This run uses the ASAP7 PDK with modified .lib files. The gates' delay, capacitance and power values were changed, so the results differ from those of the original ASAP7. The other PDK files (.lef, .gds, wire RC) are unchanged.

==> src/rtl/axi4_lite_master.sv <==
// rtl/axi4_lite_master.sv - single-outstanding AXI4-Lite master, one read or write at a time
// All handshake outputs are registered; a request is accepted only from IDLE.
module axi4_lite_master #(
  parameter int AXI_ADDR_WIDTH = 64,
  parameter int AXI_DATA_WIDTH = 32
) (
  input  logic                          clk_i,
  input  logic                          arst_i,
  input  logic                          start_read_i,
  input  logic                          start_write_i,
  input  logic [AXI_ADDR_WIDTH-1:0]     addr_i,
  input  logic [AXI_DATA_WIDTH-1:0]     data_i,
  input  logic [AXI_DATA_WIDTH/8-1:0]   strb_i,
  output logic [AXI_DATA_WIDTH-1:0]     data_o,
  output logic                          done_o,
  output logic                          error_o,
  output logic                          busy_o,
  output logic                          AR_VALID,
  output logic [AXI_ADDR_WIDTH-1:0]     AR_ADDR,
  output logic [2:0]                    AR_PROT,
  input  logic                          AR_READY,
  input  logic [AXI_DATA_WIDTH-1:0]     R_DATA,
  input  logic [1:0]                    R_RESP,
  input  logic                          R_VALID,
  output logic                          R_READY,
  output logic                          AW_VALID,
  output logic [AXI_ADDR_WIDTH-1:0]     AW_ADDR,
  output logic [2:0]                    AW_PROT,
  input  logic                          AW_READY,
  output logic [AXI_DATA_WIDTH-1:0]     W_DATA,
  output logic [AXI_DATA_WIDTH/8-1:0]   W_STRB,
  output logic                          W_VALID,
  input  logic                          W_READY,
  input  logic [1:0]                    B_RESP,
  input  logic                          B_VALID,
  output logic                          B_READY
);

  typedef enum logic [2:0] {
    IDLE    = 3'd0,
    RD_ADDR = 3'd1,
    RD_DATA = 3'd2,
    WR_REQ  = 3'd3,
    WR_RESP = 3'd4
  } state_t;

  state_t                        state;
  logic [AXI_ADDR_WIDTH-1:0]     addr_q;
  logic                          aw_done;
  logic                          w_done;
  logic                          aw_hs;
  logic                          w_hs;
  logic                          aw_done_n;
  logic                          w_done_n;

  assign AR_ADDR = addr_q;
  assign AW_ADDR = addr_q;
  assign AR_PROT = 3'b000;
  assign AW_PROT = 3'b000;

  // Look-ahead flags so a same-cycle AW and W handshake still moves to WR_RESP.
  assign aw_hs     = AW_VALID & AW_READY;
  assign w_hs      = W_VALID & W_READY;
  assign aw_done_n = aw_done | aw_hs;
  assign w_done_n  = w_done | w_hs;

  always_ff @(posedge clk_i) begin
    if (arst_i) begin
      state    <= IDLE;
      addr_q   <= '0;
      W_DATA   <= '0;
      W_STRB   <= '0;
      data_o   <= '0;
      done_o   <= 1'b0;
      error_o  <= 1'b0;
      busy_o   <= 1'b0;
      AR_VALID <= 1'b0;
      R_READY  <= 1'b0;
      AW_VALID <= 1'b0;
      W_VALID  <= 1'b0;
      B_READY  <= 1'b0;
      aw_done  <= 1'b0;
      w_done   <= 1'b0;
    end else begin
      done_o  <= 1'b0;
      error_o <= 1'b0;
      case (state)
        IDLE: begin
          if (start_read_i) begin
            addr_q   <= addr_i;
            AR_VALID <= 1'b1;
            busy_o   <= 1'b1;
            state    <= RD_ADDR;
          end else if (start_write_i) begin
            addr_q   <= addr_i;
            W_DATA   <= data_i;
            W_STRB   <= strb_i;
            AW_VALID <= 1'b1;
            W_VALID  <= 1'b1;
            aw_done  <= 1'b0;
            w_done   <= 1'b0;
            busy_o   <= 1'b1;
            state    <= WR_REQ;
          end
        end
        RD_ADDR: begin
          if (AR_READY) begin
            AR_VALID <= 1'b0;
            R_READY  <= 1'b1;
            state    <= RD_DATA;
          end
        end
        RD_DATA: begin
          if (R_VALID) begin
            R_READY <= 1'b0;
            data_o  <= R_DATA;
            done_o  <= 1'b1;
            error_o <= (R_RESP != 2'b00);
            busy_o  <= 1'b0;
            state   <= IDLE;
          end
        end
        WR_REQ: begin
          if (aw_hs) begin
            AW_VALID <= 1'b0;
            aw_done  <= 1'b1;
          end
          if (w_hs) begin
            W_VALID <= 1'b0;
            w_done  <= 1'b1;
          end
          if (aw_done_n && w_done_n) begin
            B_READY <= 1'b1;
            state   <= WR_RESP;
          end
        end
        WR_RESP: begin
          if (B_VALID) begin
            B_READY <= 1'b0;
            done_o  <= 1'b1;
            error_o <= (B_RESP != 2'b00);
            aw_done <= 1'b0;
            w_done  <= 1'b0;
            busy_o  <= 1'b0;
            state   <= IDLE;
          end
        end
        default: state <= IDLE;
      endcase
    end
  end

endmodule

==> config.mk <==
export PLATFORM = asap7
export DESIGN_NAME = axi4_lite_master
export DESIGN_NICKNAME = d
export VERILOG_FILES = /design/src/rtl/axi4_lite_master.sv
export SDC_FILE = /design/constraint.sdc
export NUM_CORES = 1
export LEC_CHECK = 0
export ABC_AREA = 1
export BUFFER_PORTS_ARGS = -buffer_cell BUFx2_ASAP7_75t_R
export CAP_MARGIN = 20
export CORE_MARGIN = 1.5
export CORE_UTILIZATION = 52
export CORNER = TC
export CTS_CLUSTER_DIAMETER = 8
export DETAILED_ROUTE_END_ITERATION = 8
export PLACE_DENSITY_LB_ADDON = 0.3
export SKIP_CTS_REPAIR_TIMING = 1
export SYNTH_ARGS = -nofsm -noshare
export SYNTH_HDL_FRONTEND = slang
export SYNTH_SLANG_ARGS = --single-unit
export TC_NLDM_LIB_FILES = /design/modified/asap7sc7p5t_AO_RVT_TT_nldm_211120.lib /design/modified/asap7sc7p5t_INVBUF_RVT_TT_nldm_220122.lib /design/modified/asap7sc7p5t_OA_RVT_TT_nldm_211120.lib /design/modified/asap7sc7p5t_SIMPLE_RVT_TT_nldm_211120.lib /design/modified/asap7sc7p5t_SEQ_RVT_TT_nldm_220123.lib
==> constraint.sdc <==
# times in ps, capacitances in fF
create_clock -name clk_i -period 280 [get_ports clk_i]
set_input_delay 0 -clock clk_i [delete_from_list [all_inputs] [get_ports clk_i]]
set_output_delay 0 -clock clk_i [all_outputs]
set_load 1 [all_outputs]
==> asap7_excerpts/config.mk <==
# Some lines of asap7/config.mk
# A value set with ?= is a default, which the design's own settings replace.
export DONT_USE_CELLS          = *x1p*_ASAP7* *xp*_ASAP7*
export DONT_USE_CELLS          += SDF* ICG*
export IO_PLACER_H             ?= M4
export IO_PLACER_V             ?= M5
export PLACE_DENSITY ?= 0.60
export MIN_ROUTING_LAYER       ?= M2
export MIN_CLK_ROUTING_LAYER   ?= M4
export MAX_ROUTING_LAYER       ?= M7
==> asap7_excerpts/tech.lef <==
# Some lines of asap7/lef/asap7_tech_1x_201209.lef
LAYER M1
  TYPE ROUTING ;
  DIRECTION VERTICAL ;
  PITCH 0.036 ;
  WIDTH 0.018 ;
END M1
LAYER M2
  TYPE ROUTING ;
  DIRECTION HORIZONTAL ;
  WIDTH 0.018 ;
  PITCH 0.045 0.036 ;
END M2
LAYER M3
  TYPE ROUTING ;
  DIRECTION VERTICAL ;
  PITCH 0.036 ;
  WIDTH 0.018 ;
END M3
LAYER M4
  TYPE ROUTING ;
  DIRECTION HORIZONTAL ;
  PITCH 0.048 ;
  WIDTH 0.024 ;
END M4
LAYER M5
  TYPE ROUTING ;
  DIRECTION VERTICAL ;
  PITCH 0.048 ;
  WIDTH 0.024 ;
END M5
LAYER M6
  TYPE ROUTING ;
  DIRECTION HORIZONTAL ;
  PITCH 0.064 ;
  WIDTH 0.032 ;
END M6
LAYER M7
  TYPE ROUTING ;
  DIRECTION VERTICAL ;
  PITCH 0.064 ;
  WIDTH 0.032 ;
  TYPE ROUTING ;
  DIRECTION VERTICAL ;
END M7
# Some lines of asap7/lef/asap7sc7p5t_28_R_1x_220121a.lef
SITE asap7sc7p5t
  CLASS CORE ;
  SIZE 0.054 BY 0.270 ;
END asap7sc7p5t
==> asap7_excerpts/setRC.tcl <==
# Some lines of asap7/setRC.tcl
# kohm/um and fF/um, for estimates until the routed wires are extracted.
set_layer_rc -layer M2 -resistance 4.62311E-02 -capacitance 1.84542E-01
set_layer_rc -layer M3 -resistance 3.63251E-02 -capacitance 1.53955E-01
set_layer_rc -layer M4 -resistance 2.03083E-02 -capacitance 1.89434E-01
set_layer_rc -layer M5 -resistance 1.93005E-02 -capacitance 1.71593E-01
set_layer_rc -layer M6 -resistance 1.18619E-02 -capacitance 1.76146E-01
set_layer_rc -layer M7 -resistance 1.25311E-02 -capacitance 1.47030E-01
set_wire_rc -signal -resistance 3.23151E-02 -capacitance 1.73323E-01
set_wire_rc -clock -resistance 5.13971E-02 -capacitance 1.44549E-01
==> asap7_excerpts/modified/cells.lib <==
/* modified .lib: these are not the original PDK's values */
/* Excerpt of the modified library that the flow read. It holds, for a selection of cell families,
   the type with the most instances after synthesis (run 1). It also covers part of the worst setup
   path after layout (run 1). Delay tables are given for some arcs of that path, cut to the rows and
   columns near its slews and loads. Of an arc's conditions, only those that set its delay on the
   path are kept. Further tables are examples, with their first few index points only. All files
   have the units and conditions of the first. Everything else is left out. */
/* /design/modified/asap7sc7p5t_AO_RVT_TT_nldm_211120.lib (modified) */
library (asap7sc7p5t_AO_RVT_TT_nldm_211120) {
  delay_model : table_lookup;
  capacitive_load_unit (1,ff);
  leakage_power_unit : "1pW";
  time_unit : "1ps";
  voltage_unit : "1V";
  nom_voltage : 0.7;
  lu_table_template (delay_template_7x7_x1) {
    variable_1 : input_net_transition;
    variable_2 : total_output_net_capacitance;
  }
  cell (AOI21x1_ASAP7_75t_R) {
    area : 0.11664;
    leakage_power () {
      value : 109.185;
    }
    pin (Y) {
      direction : output;
      function : "(!A1 * !B) + (!A2 * !B)";
      max_capacitance : 23.04;
      timing () {
        related_pin : "A2";
        timing_sense : negative_unate;
        timing_type : combinational;
        cell_rise (delay_template_7x7_x1) {
          index_1 ("80, 160, 320");
          index_2 ("1.44, 2.88");
          values ( \
            "25.131, 32.6107", \
            "32.7956, 42.5206", \
            "44.1539, 56.4828" \
          );
        }
      }
    }
    pin (A1) {
      direction : input;
      capacitance : 1.51303;
    }
    pin (A2) {
      direction : input;
      capacitance : 1.31007;
    }
    pin (B) {
      direction : input;
      capacitance : 1.54274;
    }
  }
}
/* /design/modified/asap7sc7p5t_INVBUF_RVT_TT_nldm_220122.lib (modified) */
library (asap7sc7p5t_INVBUF_RVT_TT_nldm_211120) {
  lu_table_template (delay_template_7x7_x1) {
    variable_1 : input_net_transition;
    variable_2 : total_output_net_capacitance;
  }
  cell (BUFx2_ASAP7_75t_R) {
    area : 0.0729;
    leakage_power () {
      value : 192.361;
    }
    pin (Y) {
      direction : output;
      function : "A";
      max_capacitance : 92.16;
      timing () {
        related_pin : "A";
        timing_sense : positive_unate;
        timing_type : combinational;
        cell_rise (delay_template_7x7_x1) {
          index_1 ("5, 10, 20");
          index_2 ("1.44, 2.88");
          values ( \
            "11.3118, 13.5265", \
            "12.4992, 14.6674", \
            "14.6571, 16.8399" \
          );
        }
      }
    }
    pin (A) {
      direction : input;
      capacitance : 0.769362;
    }
  }
  cell (INVx1_ASAP7_75t_R) {
    area : 0.04374;
    leakage_power () {
      value : 73.6687;
    }
    pin (Y) {
      direction : output;
      function : "!A";
      max_capacitance : 46.08;
      timing () {
        related_pin : "A";
        timing_sense : negative_unate;
        timing_type : combinational;
        cell_rise (delay_template_7x7_x1) {
          index_1 ("5, 10");
          index_2 ("0.72, 1.44");
          values ( \
            "4.28243, 6.10158", \
            "5.3936, 7.20186" \
          );
        }
      }
    }
    pin (A) {
      direction : input;
      capacitance : 0.843102;
    }
  }
}
/* /design/modified/asap7sc7p5t_OA_RVT_TT_nldm_211120.lib (modified) */
library (asap7sc7p5t_OA_RVT_TT_nldm_211120) {
  lu_table_template (delay_template_7x7_x1) {
    variable_1 : input_net_transition;
    variable_2 : total_output_net_capacitance;
  }
  power_lut_template (power_template_7x7_x1) {
    variable_1 : input_transition_time;
    variable_2 : total_output_net_capacitance;
  }
  cell (OA211x2_ASAP7_75t_R) {
    area : 0.11664;
    leakage_power () {
      value : 201.226;
    }
    pin (Y) {
      direction : output;
      function : "(A1 * B * C) + (A2 * B * C)";
      max_capacitance : 92.16;
      internal_power () {
        related_pin : "C";
        when : "(!A1 * A2 * B)";
        rise_power (power_template_7x7_x1) {
          index_1 ("5, 10, 20");
          index_2 ("1.44, 2.88, 5.76");
          values ( \
            "0.145961, 0.150755, 0.156881", \
            "0.144432, 0.149334, 0.155881", \
            "0.143343, 0.14787, 0.154022" \
          );
        }
      }
    }
    pin (A1) {
      direction : input;
      capacitance : 0.639401;
    }
    pin (A2) {
      direction : input;
      capacitance : 0.677149;
    }
    pin (B) {
      direction : input;
      capacitance : 0.515894;
    }
    pin (C) {
      direction : input;
      capacitance : 0.529835;
    }
  }
  cell (OA21x2_ASAP7_75t_R) {
    area : 0.10206;
    pin (Y) {
      direction : output;
      function : "(A1 * B) + (A2 * B)";
      max_capacitance : 92.16;
      timing () {
        related_pin : "B";
        timing_sense : positive_unate;
        timing_type : combinational;
        when : "(A1 * !A2)";
        cell_rise (delay_template_7x7_x1) {
          index_1 ("40, 80");
          index_2 ("1.44, 2.88, 5.76");
          values ( \
            "16.6983, 18.8156, 22.4849", \
            "20.1738, 22.3488, 26.0593" \
          );
        }
      }
    }
    pin (A1) {
      direction : input;
      capacitance : 0.726636;
    }
    pin (A2) {
      direction : input;
      capacitance : 0.766207;
    }
    pin (B) {
      direction : input;
      capacitance : 0.750177;
    }
  }
}
/* /design/modified/asap7sc7p5t_SIMPLE_RVT_TT_nldm_211120.lib (modified) */
library (asap7sc7p5t_SIMPLE_RVT_TT_nldm_211120) {
  lu_table_template (delay_template_7x7_x1) {
    variable_1 : input_net_transition;
    variable_2 : total_output_net_capacitance;
  }
  power_lut_template (power_template_7x7_x1) {
    variable_1 : input_transition_time;
    variable_2 : total_output_net_capacitance;
  }
  cell (AND2x2_ASAP7_75t_R) {
    area : 0.08748;
    leakage_power () {
      value : 227.675;
    }
    pin (Y) {
      direction : output;
      function : "(A * B)";
      max_capacitance : 92.16;
      timing () {
        related_pin : "A";
        timing_sense : positive_unate;
        timing_type : combinational;
        cell_rise (delay_template_7x7_x1) {
          index_1 ("5, 10");
          index_2 ("1.44, 2.88");
          values ( \
            "19.8178, 23.4722", \
            "21.0531, 24.6965" \
          );
        }
      }
    }
    pin (A) {
      direction : input;
      capacitance : 0.517159;
    }
    pin (B) {
      direction : input;
      capacitance : 0.563165;
    }
  }
  cell (NAND2x1_ASAP7_75t_R) {
    area : 0.08748;
    leakage_power () {
      value : 95.7973;
    }
    pin (Y) {
      direction : output;
      function : "(!A) + (!B)";
      max_capacitance : 46.08;
    }
    pin (A) {
      direction : input;
      capacitance : 1.109;
    }
    pin (B) {
      direction : input;
      capacitance : 1.10917;
    }
  }
  cell (NAND3x2_ASAP7_75t_R) {
    area : 0.2916;
    pin (Y) {
      direction : output;
      function : "(!A) + (!B) + (!C)";
      max_capacitance : 92.16;
      timing () {
        related_pin : "A";
        timing_sense : negative_unate;
        timing_type : combinational;
        cell_fall (delay_template_7x7_x1) {
          index_1 ("40, 80");
          index_2 ("2.88, 5.76, 11.52");
          values ( \
            "13.9123, 18.7873, 26.4134", \
            "17.2363, 23.7908, 33.944" \
          );
        }
      }
    }
    pin (A) {
      direction : input;
      capacitance : 2.9611;
    }
    pin (B) {
      direction : input;
      capacitance : 2.89449;
    }
    pin (C) {
      direction : input;
      capacitance : 2.67083;
    }
  }
  cell (NOR2x1_ASAP7_75t_R) {
    area : 0.08748;
    leakage_power () {
      value : 82.0628;
    }
    pin (Y) {
      direction : output;
      function : "(!A * !B)";
      max_capacitance : 46.08;
      timing () {
        related_pin : "A";
        timing_sense : negative_unate;
        timing_type : combinational;
        cell_rise (delay_template_7x7_x1) {
          index_1 ("5, 10, 20");
          index_2 ("0.72, 1.44, 2.88");
          values ( \
            "6.36236, 8.28569, 12.0747", \
            "7.39311, 9.33163, 13.1403", \
            "9.02966, 11.1867, 15.0158" \
          );
        }
      }
    }
    pin (A) {
      direction : input;
      capacitance : 1.22166;
    }
    pin (B) {
      direction : input;
      capacitance : 1.24096;
    }
  }
  cell (OR3x1_ASAP7_75t_R) {
    area : 0.08748;
    leakage_power () {
      value : 75.0777;
    }
    pin (Y) {
      direction : output;
      function : "(A) + (B) + (C)";
      max_capacitance : 46.08;
      timing () {
        related_pin : "A";
        timing_sense : positive_unate;
        timing_type : combinational;
        cell_fall (delay_template_7x7_x1) {
          index_1 ("40, 80, 160");
          index_2 ("1.44, 2.88");
          values ( \
            "30.649, 35.3714", \
            "37.1708, 42.0267", \
            "46.6506, 51.6544" \
          );
        }
      }
      internal_power () {
        related_pin : "C";
        rise_power (power_template_7x7_x1) {
          index_1 ("5, 10, 20");
          index_2 ("0.72, 1.44");
          values ( \
            "0.0946664, 0.0986272", \
            "0.0911761, 0.0950632", \
            "0.0875431, 0.0905826" \
          );
        }
      }
    }
    pin (A) {
      direction : input;
      capacitance : 0.709811;
    }
    pin (B) {
      direction : input;
      capacitance : 0.663674;
    }
    pin (C) {
      direction : input;
      capacitance : 0.664018;
    }
  }
  cell (TIELOx1_ASAP7_75t_R) {
    area : 0.04374;
    leakage_power () {
      value : 2.26816;
    }
    pin (L) {
      direction : output;
      function : "0";
    }
  }
}
/* /design/modified/asap7sc7p5t_SEQ_RVT_TT_nldm_220123.lib (modified) */
library (asap7sc7p5t_SEQ_RVT_TT_nldm_220123) {
  lu_table_template (delay_template_7x7) {
    variable_1 : input_net_transition;
    variable_2 : total_output_net_capacitance;
  }
  power_lut_template (passive_power_template_7x1) {
    variable_1 : input_transition_time;
  }
  cell (DFFHQNx1_ASAP7_75t_R) {
    area : 0.2916;
    leakage_power () {
      value : 303.253;
    }
    pin (QN) {
      direction : output;
      function : "IQN";
      max_capacitance : 46.08;
      timing () {
        related_pin : "CLK";
        timing_sense : non_unate;
        timing_type : rising_edge;
        cell_rise (delay_template_7x7) {
          index_1 ("5, 10, 20");
          index_2 ("5.76, 11.52, 23.04");
          values ( \
            "55.4819, 73.4443, 108.14", \
            "56.7975, 74.76, 109.452", \
            "59.2751, 77.2373, 111.933" \
          );
        }
      }
    }
    pin (CLK) {
      direction : input;
      capacitance : 0.583925;
      internal_power () {
        when : "(!D * !QN)";
        fall_power (passive_power_template_7x1) {
          index_1 ("5, 10, 20");
          values ( \
            "0.545145, 0.541885, 0.536281" \
          );
        }
      }
    }
    pin (D) {
      direction : input;
      capacitance : 0.687351;
    }
    ff (IQN,IQNN) {
      clocked_on : "CLK";
      next_state : "!D";
    }
  }
}
Results with the modified .lib:
## After elaboration in Yosys (flattened, before gate mapping)

Index checks and enable logic that the tools add are counted.

| operators by class | value |
|---|---|
| multiplexer cells | 38 |
| bitwise logic cells | 5 |
| eq/ne operators | 14 |
| reductions and logical operators | 23 |

Operator list:

| operator | count |
|---|---|
| $mux 64 | 2 |
| $mux 1 | 19 |
| $mux 3 | 6 |
| $ne 2x2->1 const B | 9 |
| $pmux 3 s5 | 1 |
| $reduce_and 5->1 | 3 |
| $pmux 1 s2 | 7 |
| $reduce_bool 2->1 | 7 |
| $reduce_and 3->1 | 4 |
| $reduce_and 4->1 | 3 |
| $pmux 1 s3 | 3 |
| $eq 3x2->1 const B | 2 |
| $reduce_bool 3->1 | 2 |
| $reduce_and 2->1 | 2 |
| $eq 3x1->1 const B | 1 |
| $eq 3x3->1 const B | 1 |
| $logic_not 3->1 | 1 |
| $ne 3x3->1 const B | 1 |
| $and 1x1->1 | 2 |
| $or 1x1->1 | 2 |
| $logic_and 1x1->1 | 1 |
| $not 1->1 | 1 |

| storage, ports and cells | value |
|---|---|
| register bits after elaboration | 145 |
| bits of input ports | 145 |

## Logic depth before layout (Yosys ltp)

Gate-level depths: netlist (run 1).

| logic depth | value |
|---|---|
| depth in word-level cells | 5 |
| mapped depth | 9 |

## Least setup slack after synthesis (run 1)

No wires, ideal clock.

| path | value |
|---|---|
| path type | reg-to-reg |
| start | register state[0] |
| end | register data_o[13] |
| path slack | 98.4 ps |
| buffers on the path | 2 |
| cell stages (with the launch flop) | 7 |
| arrival time | 171.3 ps |
| data required time | 269.7 ps |
| setup time | 10.3 ps |
| path through | DFFHQNx1 -> INVx2 -> OR3x1 -> BUFx3 -> NOR2x2 -> BUFx2 -> OA211x2 |

| on the way | value |
|---|---|
| cells in the longest elaborated chain, start to end | 2 |

RTL lines:

| item | line | text |
|---|---|---|
| start, declared | 47 | `state_t state;` |
| start signal, assigned | 69 | `state <= IDLE;` |
| start signal, assigned | 93 | `state <= RD_ADDR;` |
| start signal, assigned | 103 | `state <= WR_REQ;` |
| $eq 3x2->1 | 87 | `case (state)` |
| $reduce_and 2->1 (no source line) | n/a |  |
| end signal, assigned | 73 | `data_o <= '0;` |
| end signal, assigned | 116 | `data_o <= R_DATA;` |
| end, declared | 14 | `output logic [AXI_DATA_WIDTH-1:0] data_o,` |

Every way passes these cells.
A chain may end at the register's enable or synchronous reset.

## Final worst setup path (run 1)

| path | value |
|---|---|
| start | register state[2] |
| end | register W_DATA[19] |

| on the way | value |
|---|---|
| cells in the longest elaborated chain, start to end | 2 |

RTL lines:

| item | line | text |
|---|---|---|
| $logic_not 3->1 | 87 |  |
| $reduce_and 3->1 (no source line) | n/a |  |
| end signal, assigned | 96 | `W_DATA <= data_i;` |
| end, declared | 30 | `output logic [AXI_DATA_WIDTH-1:0] W_DATA,` |

Every way passes these cells.

## Cells and area after synthesis (run 1), for the excerpt's cell types

Cells by type:

| cell | count | area of all instances (um^2) |
|---|---|---|
| INVx1 | 155 | 6.780 |
| DFFHQNx1 | 145 | 42.282 |
| BUFx2 | 116 | 8.456 |
| OA211x2 | 102 | 11.897 |
| OR3x1 | 99 | 8.661 |
| OA21x2 | 44 | 4.491 |
| AOI21x1 | 39 | 4.549 |
| NOR2x1 | 12 | 1.050 |
| NAND2x1 | 5 | 0.437 |
| AND2x2 | 3 | 0.262 |
| NAND3x2 | 1 | 0.292 |
| TIELOx1 | 1 | 0.044 |
| other types (11) | 27 | 3.645 |
| all cells | 749 | 92.845 |

## Cell delays on the worst setup path of the routed design (run 1)

With extracted wires. A load is pins plus wire; the timer also models wire resistance, so a delay can differ from the table's value at that load.

| start of the path | value |
|---|---|
| path type | reg-to-reg |
| clock arrival at the launching flip-flop | 61.0 ps |

Arcs:

| cell | timing arc | edges | wire delay to the input (ps) | input transition (ps) | fanout | load (fF) | cell delay (ps) | output arrival (ps) |
|---|---|---|---|---|---|---|---|---|
| DFFHQNx1 | CLK to QN | rise to rise | 0.0 | 10.5 | 7 | 10.43 | 70.8 | 131.9 |
| NAND3x2 | A to Y | rise to fall | 1.3 | 79.8 | 10 | 10.84 | 32.0 | 165.2 |
| OR3x1 | A to Y | fall to fall | 1.2 | 45.9 | 1 | 2.08 | 33.6 | 199.9 |
| BUFx10 | A to Y | fall to fall | 0.3 | 17.7 | 74 | 86.47 | 23.1 | 223.4 |
| AOI21x1 | A2 to Y | fall to rise | 56.5 | 178.7 | 1 | 1.50 | 34.5 | 314.4 |
| OA21x2 | B to Y | rise to rise | 0.3 | 40.5 | 1 | 0.86 | 15.9 | 330.5 |
| BUFx2 | A to Y | rise to rise | 0.1 | 7.0 | 1 | 0.96 | 11.0 | 341.6 |

| at the end point | value |
|---|---|
| arrival time | 341.7 ps |
| data required time | 330.9 ps |
| path slack | -10.9 ps |

Results with the modified .lib:
==> results of run 1 <==
## power by group
group / switching, mW / internal, mW
clock: 0.311 / 0.366
combinational: 0.701 / 0.526
sequential: 0.0911 / 0.885
total: 1.10 / 1.78
## how the worst max path moves through the flow
stage / cells after the start / end
3_3_place_gp: 4 / AR_ADDR[19]
4_1_cts: 4 / AR_ADDR[11]
3_5_place_dp: 4 / AR_ADDR[11]
6_report: 6 / W_DATA[19]
2_1_floorplan: 6 / data_o[13]
5_1_grt: 6 / W_STRB[1]
## kinds of logic after synthesis
group | after synthesis | synth area share (%)
simple gates | 128 | 12.81
compound gates | 192 | 23.37
other cells | 1 | 0.04711
flops | 145 | 45.54
buf+inv | 283 | 18.23
## metal layers
layer	vias up	part of all wire [%]
M1	3328	-
M2	4305	32
M3	707	46
M4	207	13
M5	0	7.9
M6	0	0
M7	-	0
## registers in the layout (all words and copies together) (netlist names)
name,count
AR_ADDR,64
AR_VALID,1
AW_VALID,1
B_READY,1
R_READY,1
W_DATA,32
W_STRB,4
W_VALID,1
aw_done,1
busy_o,1
data_o,32
done_o,1
error_o,1
state,3
w_done,1
## worst min-delay path, stage by stage
cell and delay (ps):
BUFx2 9, OR3x1 10, OA211x2 12
## area by class of cell
cell class | count | area, um2
Clock inverter | 7 | 0.5395
Fill cell | 791 | 41.52
Tie cell | 6 | 0.2624
Multi-Input combinational cell | 320 | 33.59
Sequential cell | 145 | 42.28
Inverter | 157 | 6.911
Timing Repair Buffer | 582 | 42.79
Clock buffer | 24 | 5.701
Tap cell | 98 | 2.858
## metrics by stage
stage | setup WS (ps) | total power [mW] | hold slack (ps)
after floorplan | 98.37 | 1.833 | 4.190
after global placement | 58.45 | 2.075 | 14.86
after detailed placement | 53.86 | 2.083 | 14.96
after CTS | 50.77 | 2.749 | -51.24
after global routing | 9.148 | 2.966 | -32.92
final | -10.85 | 2.880 | -31.00
## placed cells by master, fill, tap and decap left out, types with 2 or more instances in the layout
master	count
BUFx2	573
INVx1	154
DFFHQNx1	145
OA211x2	102
OR3x1	99
OA21x2	44
AOI21x1	39
BUFx10	19
NOR2x1	12
TIELOx1	6
INVx3	6
BUFx3	6
NOR3x1	5
NAND2x1	5
BUFx24	4
INVx2	3
OAI21x1	3
AO21x1	3
AND2x2	3
BUFx6f	2
==> impl_results.md, run 1 <==
- Status: finished, violations left
- Failing checks: hold timing, setup timing
- GR peak layer: M2
- Drt wl/cell: 2.083 um
- Maximum vdd drop: 8.469 mV
- Seq cells post-synth: 145
- TNS Setup: -61.23 ps
- Slew @ Worst Pin: 184.3 ps
- Final Cycle Share: 103.9%
- Final Cell Area: 134.9 um2
- Hold Path Depth: 3
- CTS tree: done
- Post-Syn Area: 92.85 um2
- Critical Path Max Stage Delay: 71 ps
- Final hold slack: -31.00 ps
- Headroom to the max-slew limit: 42.39%
- Yosys top cell area share: 45.54%
- Sequential area share after synthesis: 45.54%
- ANT cells: 0
- Fin. Hold Viols: 115
- CP Buf/Inv Count: 2
- Setup violators final: 14
- Netlist cell types: 23
- Clock buffer depth: 2
- R2R cell count: 6
- GR Util M3: 17.96%
- Placer Congestion: 0.5614
- M2 GRT Util: 21.87%
- Most frequent cell after synthesis: INVx1
- Drt pass-1 iters: 4
- Root buf cell: BUFx4
- Die Area: 267.7 um2
- WP data arrival: 342 ps
- Pin count of the biggest net entering global routing: 75
- Largest fanout on the critical path: 74
- Number of global-route vias before repair: 6894
- R2r setup slk: -11 ps
- Hold Path End: AR_ADDR[60]
- Total CTS buffers: 17
- Post-synth top cells: 155 x INVx1, 145 x DFFHQNx1, 116 x BUFx2, 102 x OA211x2, 99 x OR3x1
- Drt total wl: 2.789 mm
- Crit path required time: 331 ps
- Clock latency on the worst-skew pair: 63 ps
- Ys async rst share: 0%
- M4 Wirelength: 368 um
- Port Buffers: 348
- Worst Setup Path Type: reg -> reg
- Period minus WS final: 290.9 ps
- Post-DP HPWL: 1.859 mm
- Synth Warn #: 1
- M3 wire length: 1.295 mm
- Share of cells above drive strength 1: 61.80%
- 1st-iter DRT viols: 221
- Layout area overhead: 45.34%
- Remaining DRCs: 0
- Fin util: 76.47%
- Placed inst area: 112.3 um2
- Global-route wire length before repair: 3.577 mm
- GR Layer Usage M4: 6.708%
- Cell Pwr Density: 21350 nW/um2
- Leading post-synthesis cells by cell area: DFFHQNx1 46%, OA211x2 13%, OR3x1 9.3%
- Final Net Count: 1374
- Critical path origin: state[2]
- Delay-heaviest family, CP: flip-flops
- Cell accounting for the most synthesized area: DFFHQNx1
- CTS Sinks: 145
- # IOs: 355
- Syn Inst Count: 749
- Core area: 176.5 um2
- Static leakage: 169.9 nW
- CP max stage cell: DFFHQNx1
- Via count: 8547
- Fmax: 3438 MHz
- M2 Wirelength: 905 um
- Finished Layout Cells: 1339
- Final Slew Violations: 0
- Initial Util: 52.61%
- Placed cell count: 1083
- Rows: 49
- Die H: 16.36 um
- Final WS setup: -10.85 ps
- Primary FF master, synth: DFFHQNx1
- Worst r2r dst: W_DATA[19]
- Syn avg cell area: 0.1240 um2
- CP Launch Type: register
- Post-DRT Antenna Nets: 0
- H-tree lvl count: 4
- Crit. End Element: register
- Via-to-Cell Ratio: 6.383
- HP Class: in -> reg
- Max-capacitance violation count: 0
- Gr usage total: 10.53%
- CTS clk-pin slew, worst paths: 11 ps
- RSZ-0062 raised after global routing: no
- Total global routing overflow: 0
- Chip Width: 16.36 um
- CP cell instances: NAND3x2 -> OR3x1 -> BUFx10 -> AOI21x1 -> OA21x2 -> BUFx2
- Worst clock skew: 6.270 ps
- Reg2Reg Launch Point: state[2]
- HP Start: addr_i[60]
(Power assumes the default switching activity.)
==> run 2: changes to the inputs <==
CORE_UTILIZATION = 48   (was 52)
TNS_END_PERCENT = 1   (was not set)
clock period = 330 ps   (was 280 ps; I/O delays follow)
Results with the modified .lib:
==> run 2 against run 1 <==
Effect of this change:
- power shrank 17%
- clock skew fell by 1.9 ps
- worst hold slack gained 1.2 ps
- sequential share of layout area up 0.081 points
- maximum frequency is 11% higher
- sequential power decreased by 15%
- via count grew 0.36%
- design area is 0.26% lower
- first-iteration DRC count increased by 24%
- utilization fell by 6.0 points
- highest routed layer unchanged
- the flow finishes with violations (hold timing)
- critical path type unchanged
- register-to-register slack improved by 80 ps
==> impl_results.md, run 2 (synthesized netlist as in run 1, its figures left out) <==
- Drt total wl: 2.719 mm (-2.5%)
- Final Net Count: 1374 (unchanged)
- Final Cell Area: 134.6 um2 (-0.26%)
- Maximum vdd drop: 6.104 mV (-28%)
- Total CTS buffers: 17 (unchanged)
- Total global routing overflow: 0 (unchanged)
- Chip Width: 16.91 um (+3.3%)
- Slew @ Worst Pin: 184.7 ps (+0.3450 ps)
- Pre-CTS WS: 102.6 ps (+48.75 ps)
- Largest fanout on the critical path: 65 (-12%)
- Root buf cell: BUFx4
- Worst clock skew: 4.335 ps (-1.935 ps)
- Setup violators final: 0 (-14)
- Multi-input gate area: 33.59 um2 (unchanged)
- Placed inst area: 112.4 um2 (+0.10%)
- Die H: 16.91 um (+3.3%)
- Reg area: 42.28 um2 (unchanged)
- 1st-iter DRT viols: 275 (+24%)
- # IOs: 355 (unchanged)
- Placer Congestion: 0.5505 (-1.9%)
- CTS Sinks: 145 (unchanged)
- Global-route wire length before repair: 3.551 mm (-0.73%)
- Remaining DRCs: 0 (unchanged)
- Clock buffer depth: 2 (unchanged)
- Static leakage: 168.9 nW (-0.57%)
- Max-capacitance violation count: 0 (unchanged)
- Via count: 8578 (+0.36%)
- Core area: 191.1 um2 (+8.3%)
- Initial Util: 48.58% (-4.0 points)
- CTS clk-pin slew, worst paths: 13 ps (+2 ps)
- Via-to-Cell Ratio: 6.382 (about the same)
- Pin count of the biggest net entering global routing: 75 (unchanged)
- HP Class: in -> reg
- Placed cell count: 1087 (+0.37%)
- Most frequent cells in the layout: 573 x BUFx2, 154 x INVx1, 145 x DFFHQNx1, 102 x OA211x2, 99 x OR3x1
- Layout area overhead: 44.96%
- Drt wl/cell: 2.023 um (-2.9%)
- Crit. End Element: register
- Fin util: 70.43% (-6.0 points)
- Crit path required time: 381 ps (+50 ps)
- Final Slew Violations: 0 (unchanged)
- Headroom to the max-slew limit: 42.29% (-0.11 points)
- TNS Setup: 0 ps (+61.23 ps)
- Max FFs per register: 64 (unchanged)
- CP Launch Type: register
- Worst Setup Path Type: reg -> reg
- Rows: 51 (+4.1%)
- Failing checks: hold timing
- Number of global-route vias before repair: 6825 (-1.0%)
- Commonest non-fill, non-tap cell in the layout: BUFx2
- WP data arrival: 312 ps (-30 ps)
- Port Buffers: 348 (unchanged)
- ANT cells: 0 (unchanged)
- Tot Pwr: 2.396 mW (-17%)
- CTS tree: done
- Die Area: 285.8 um2 (+6.8%)
- RSZ-0062 raised after global routing: no
- Period minus WS final: 261.2 ps (-29.64 ps)
- Drt pass-1 iters: 4 (unchanged)
- Fin. Hold Viols: 113 (-1.7%)
- Post-DRT Antenna Nets: 0 (unchanged)
- Cell Pwr Density: 17800 nW/um2 (-17%)
- Fillers: 903 (+14%)
- Final hold slack: -29.84 ps (+1.165 ps)
- Status: finished, violations left
- M3 wire length: 1.257 mm (-2.9%)
- M4 Wirelength: 331 um (-10%)
- Final Cycle Share: 79.15% (-25 points)
- Final WS setup: 68.79 ps (+79.64 ps)
- Finished Layout Cells: 1344 (+0.37%)
- H-tree lvl count: 4 (unchanged)
- M2 Wirelength: 906 um (+0.11%)
- Clock latency on the worst-skew pair: 61 ps (-2 ps)
- Fmax: 3828 MHz (+11%)
- Post-DP HPWL: 1.808 mm (-2.8%)
- Share of cells above drive strength 1: 61.84% (about the same)
- Gr usage total: 9.786% (-0.74 points)
run 2: cell count changes in the layout (fill, tap and decap cells not counted):
| cell | change |
|---|---|
| BUFx3 | -1 |
| BUFx10 | +1 |
| INVx6 | +1 |
| INVx3 | -3 |
| BUFx8 | +2 |
| BUFx24 | -3 |
| INVx4 | +1 |
| INVx5 | +1 |
| BUFx6f | +2 |
run 2: area by class of cell:
type	instances	area share (%)
inverter	157	5.135
clock buffer	25	3.824
timing repair buffer	582	31.80
multi-input combinational	320	24.96
tap	102	2.210
sequential	145	31.42
tie	6	0.1950
clock inverter	7	0.4658
run 2: path summary, 6_finish.rpt:
check | end | cells past startpoint | from | slack (ps)
setup / recovery | AR_ADDR[25] | 6 | state[1] | 69
hold / removal | AR_ADDR[56] | 3 | addr_i[56] | -30
setup reg to reg | AR_ADDR[25] | 6 | state[1] | 69
hold reg to reg | W_VALID | 1 | W_VALID | 49
run 2: metal layers:
metal	up-vias	part of all wire, %	global-route usage [%]
M4	228	12	5.941
M7	-	0	0
M1	3329	-	-
M3	657	46	16.51
M6	0	0	0
M2	4364	33	20.16
M5	0	8.2	6.191
run 2: critical path, stage by stage (launching register included):
cell and delay, ps:
DFFHQNx1 69, NAND3x2 37, BUFx3 41, OR3x1 27
BUFx2 11, OA211x2 14, BUFx2 11
run 2: power by group:
group	switching (mW)	internal, mW	total (mW)
sequential	0.0809	0.751	0.832
clock	0.267	0.275	0.542
combinational	0.580	0.442	1.02
==> run 3: changes to the inputs <==
CORE_UTILIZATION = 43   (was 48)
clock period = 210 ps   (was 330 ps; I/O delays follow)
Results with the modified .lib:
==> run 3 against run 2 <==
Effect of this change:
- the run ends with hold timing, setup timing unresolved
- sequential power up 56%
- critical path depth is the same
- global-route usage decreased by 0.49 points
- clock power is 48% higher
- count of clock-buffer cells in the layout decreased by 2
- combinational power grew 58%
- sequential cell count stayed put
- clock skew decreased by 0.15 ps
- design area up 0.70%
- non-clock buffer count rose by 14
- routed wire length increased by 0.22%
- worst hold slack worse by 2.0 ps
- critical path type unchanged
==> impl_results.md, run 3 (synthesized netlist as in run 1, its figures left out) <==
- Status: finished, violations left
- Failing checks: hold timing, setup timing
- WP data arrival: 276 ps (-35 ps)
- Final Slew Violations: 0 (unchanged)
- CTS clk-pin slew, worst paths: 11 ps (-2 ps)
- Global-route wire length before repair: 3.760 mm (+5.9%)
- Number of global-route vias before repair: 6954 (+1.9%)
- Worst Setup Path Type: reg -> reg
- Remaining DRCs: 0 (unchanged)
- # IOs: 355 (unchanged)
- Static leakage: 168.9 nW (about the same)
- Largest fanout on the critical path: 68 (+4.6%)
- R2r setup slk: -10 ps (-79 ps)
- Final WS setup: -9.817 ps (-78.61 ps)
- TNS Setup: -20.58 ps (-20.58 ps)
- Final hold slack: -31.84 ps (-2.007 ps)
- Post-DRT Antenna Nets: 0 (unchanged)
- Fin util: 64.72% (-5.7 points)
- Fin. Hold Viols: 100 (-12%)
- Drt wl/cell: 2.002 um (-1.0%)
- R2R cell count: 6 (unchanged)
- Slew @ Worst Pin: 157.3 ps (-27.36 ps)
- Initial Util: 44.34% (-4.2 points)
- Total CTS buffers: 17 (unchanged)
- Multi-input gate area: 33.59 um2 (unchanged)
- Period minus WS final: 219.8 ps (-41.39 ps)
- Fmax: 4549 MHz (+19%)
- Headroom to the max-slew limit: 50.84% (+8.6 points)
- Chip Width: 17.69 um (+4.7%)
- Reg2Reg Launch Point: state[0]
- Crit path required time: 267 ps (-114 ps)
- Drt total wl: 2.725 mm (+0.22%)
- Final Net Count: 1388 (+1.0%)
- Gr usage total: 9.298% (-0.49 points)
- 1st-iter DRT viols: 168 (-39%)
- Drt pass-1 iters: 4 (unchanged)
- Share of cells above drive strength 1: 62.31% (+0.48 points)
- CTS tree: done
- Most frequent cells in the layout: 578 x BUFx2, 154 x INVx1, 144 x DFFHQNx1, 102 x OA211x2, 99 x OR3x1
- Post-DP HPWL: 1.905 mm (+5.4%)
- Critical path origin: state[0]
- Rows: 53 (+3.9%)
- Core area: 209.4 um2 (+9.6%)
- Clock latency on the worst-skew pair: 62 ps (about the same)
- CP Capture Point: AR_ADDR[16]
- Clock buffer depth: 2 (unchanged)
- Setup violators final: 3 (+3)
- H-tree lvl count: 4 (unchanged)
- Fillers: 1040 (+15%)
- Layout area overhead: 45.98%
- Via-to-Cell Ratio: 6.280 (-1.6%)
- HP Class: in -> reg
- Pin count of the biggest net entering global routing: 69 (-8.0%)
- Port Buffers: 348 (unchanged)
- Cell Pwr Density: 27340 nW/um2 (+54%)
- Final Cycle Share: 104.7% (+26 points)
- Tot Pwr: 3.706 mW (+55%)
- Worst clock skew: 4.183 ps (-0.1525 ps)
- CTS Sinks: 145 (unchanged)
- CP Launch Type: register
- Die Area: 313.1 um2 (+9.5%)
- Max FFs per register: 64 (unchanged)
- ANT cells: 0 (unchanged)
- Crit. End Element: register
- Commonest non-fill, non-tap cell in the layout: BUFx2
- Max-capacitance violation count: 0 (unchanged)
- Root buf cell: BUFx4
- Placer Congestion: 0.5497 (-0.15%)
- Total global routing overflow: 0 (unchanged)
- Via count: 8547 (-0.36%)
- Die H: 17.69 um (+4.7%)
- Maximum vdd drop: 7.943 mV (+30%)
- Worst r2r dst: AR_ADDR[16]
- Reg area: 42.30 um2 (about the same)
-- run 3: report_power, final --
group	internal [mW]	switching (mW)	leakage [nW]	total, mW
Sequential	1.18	0.115	43.1	1.30
Clock	0.388	0.416	10.8	0.804
Combinational	0.691	0.915	115	1.61
Total	2.26	1.45	169	3.71
-- run 3: worst min-delay path by stage --
stage / from / endpoint / slack [ps] / cells after the start
2_1_floorplan: strb_i[0] / W_STRB[0] / 4 / 1
3_3_place_gp: strb_i[2] / W_STRB[2] / 15 / 2
3_5_place_dp: data_i[11] / W_DATA[11] / 15 / 2
4_1_cts: data_i[18] / W_DATA[18] / -52 / 2
5_1_grt: B_RESP[1] / error_o / -35 / 3
6_report: B_RESP[1] / error_o / -32 / 3
-- run 3: worst max-delay path: stages, from the launching register on --
cell and delay [ps]:
DFFHQNx2 56, NAND3x2 19, BUFx10 23, NOR2x1 14
BUFx6f 17, OA211x2 34, BUFx2 12
-- run 3: final cells by class --
type	instances	area share, %
inverter	157	5.099
timing repair buffer	596	32.53
tap	106	2.281
clock inverter	8	0.5379
clock buffer	23	3.367
tie	6	0.1936
sequential	145	31.21
multi-input combinational	320	24.78
-- run 3: layer usage --
layer / wire length, um / part of all wire, % / GRT usage, % / up-vias
M1: - / - / - / 3356
M6: 0 / 0 / 0 / 0
M7: 0 / 0 / 0 / -
M4: 362 / 13 / 6.304 / 227
M5: 212 / 7.8 / 5.546 / 2
M2: 929 / 34 / 18.90 / 4274
M3: 1220 / 45 / 15.63 / 688
-- run 3: per-stage QoR --
step,instances,instance area (um2),worst slack [ps]
after global routing,1361,135.5,-14.41
final,1361,135.5,-9.817
after CTS,1133,118.9,16.38
after global placement,1102,113.6,18.90
after floorplan,754,93.06,28.37
after detailed placement,1102,113.6,18.49
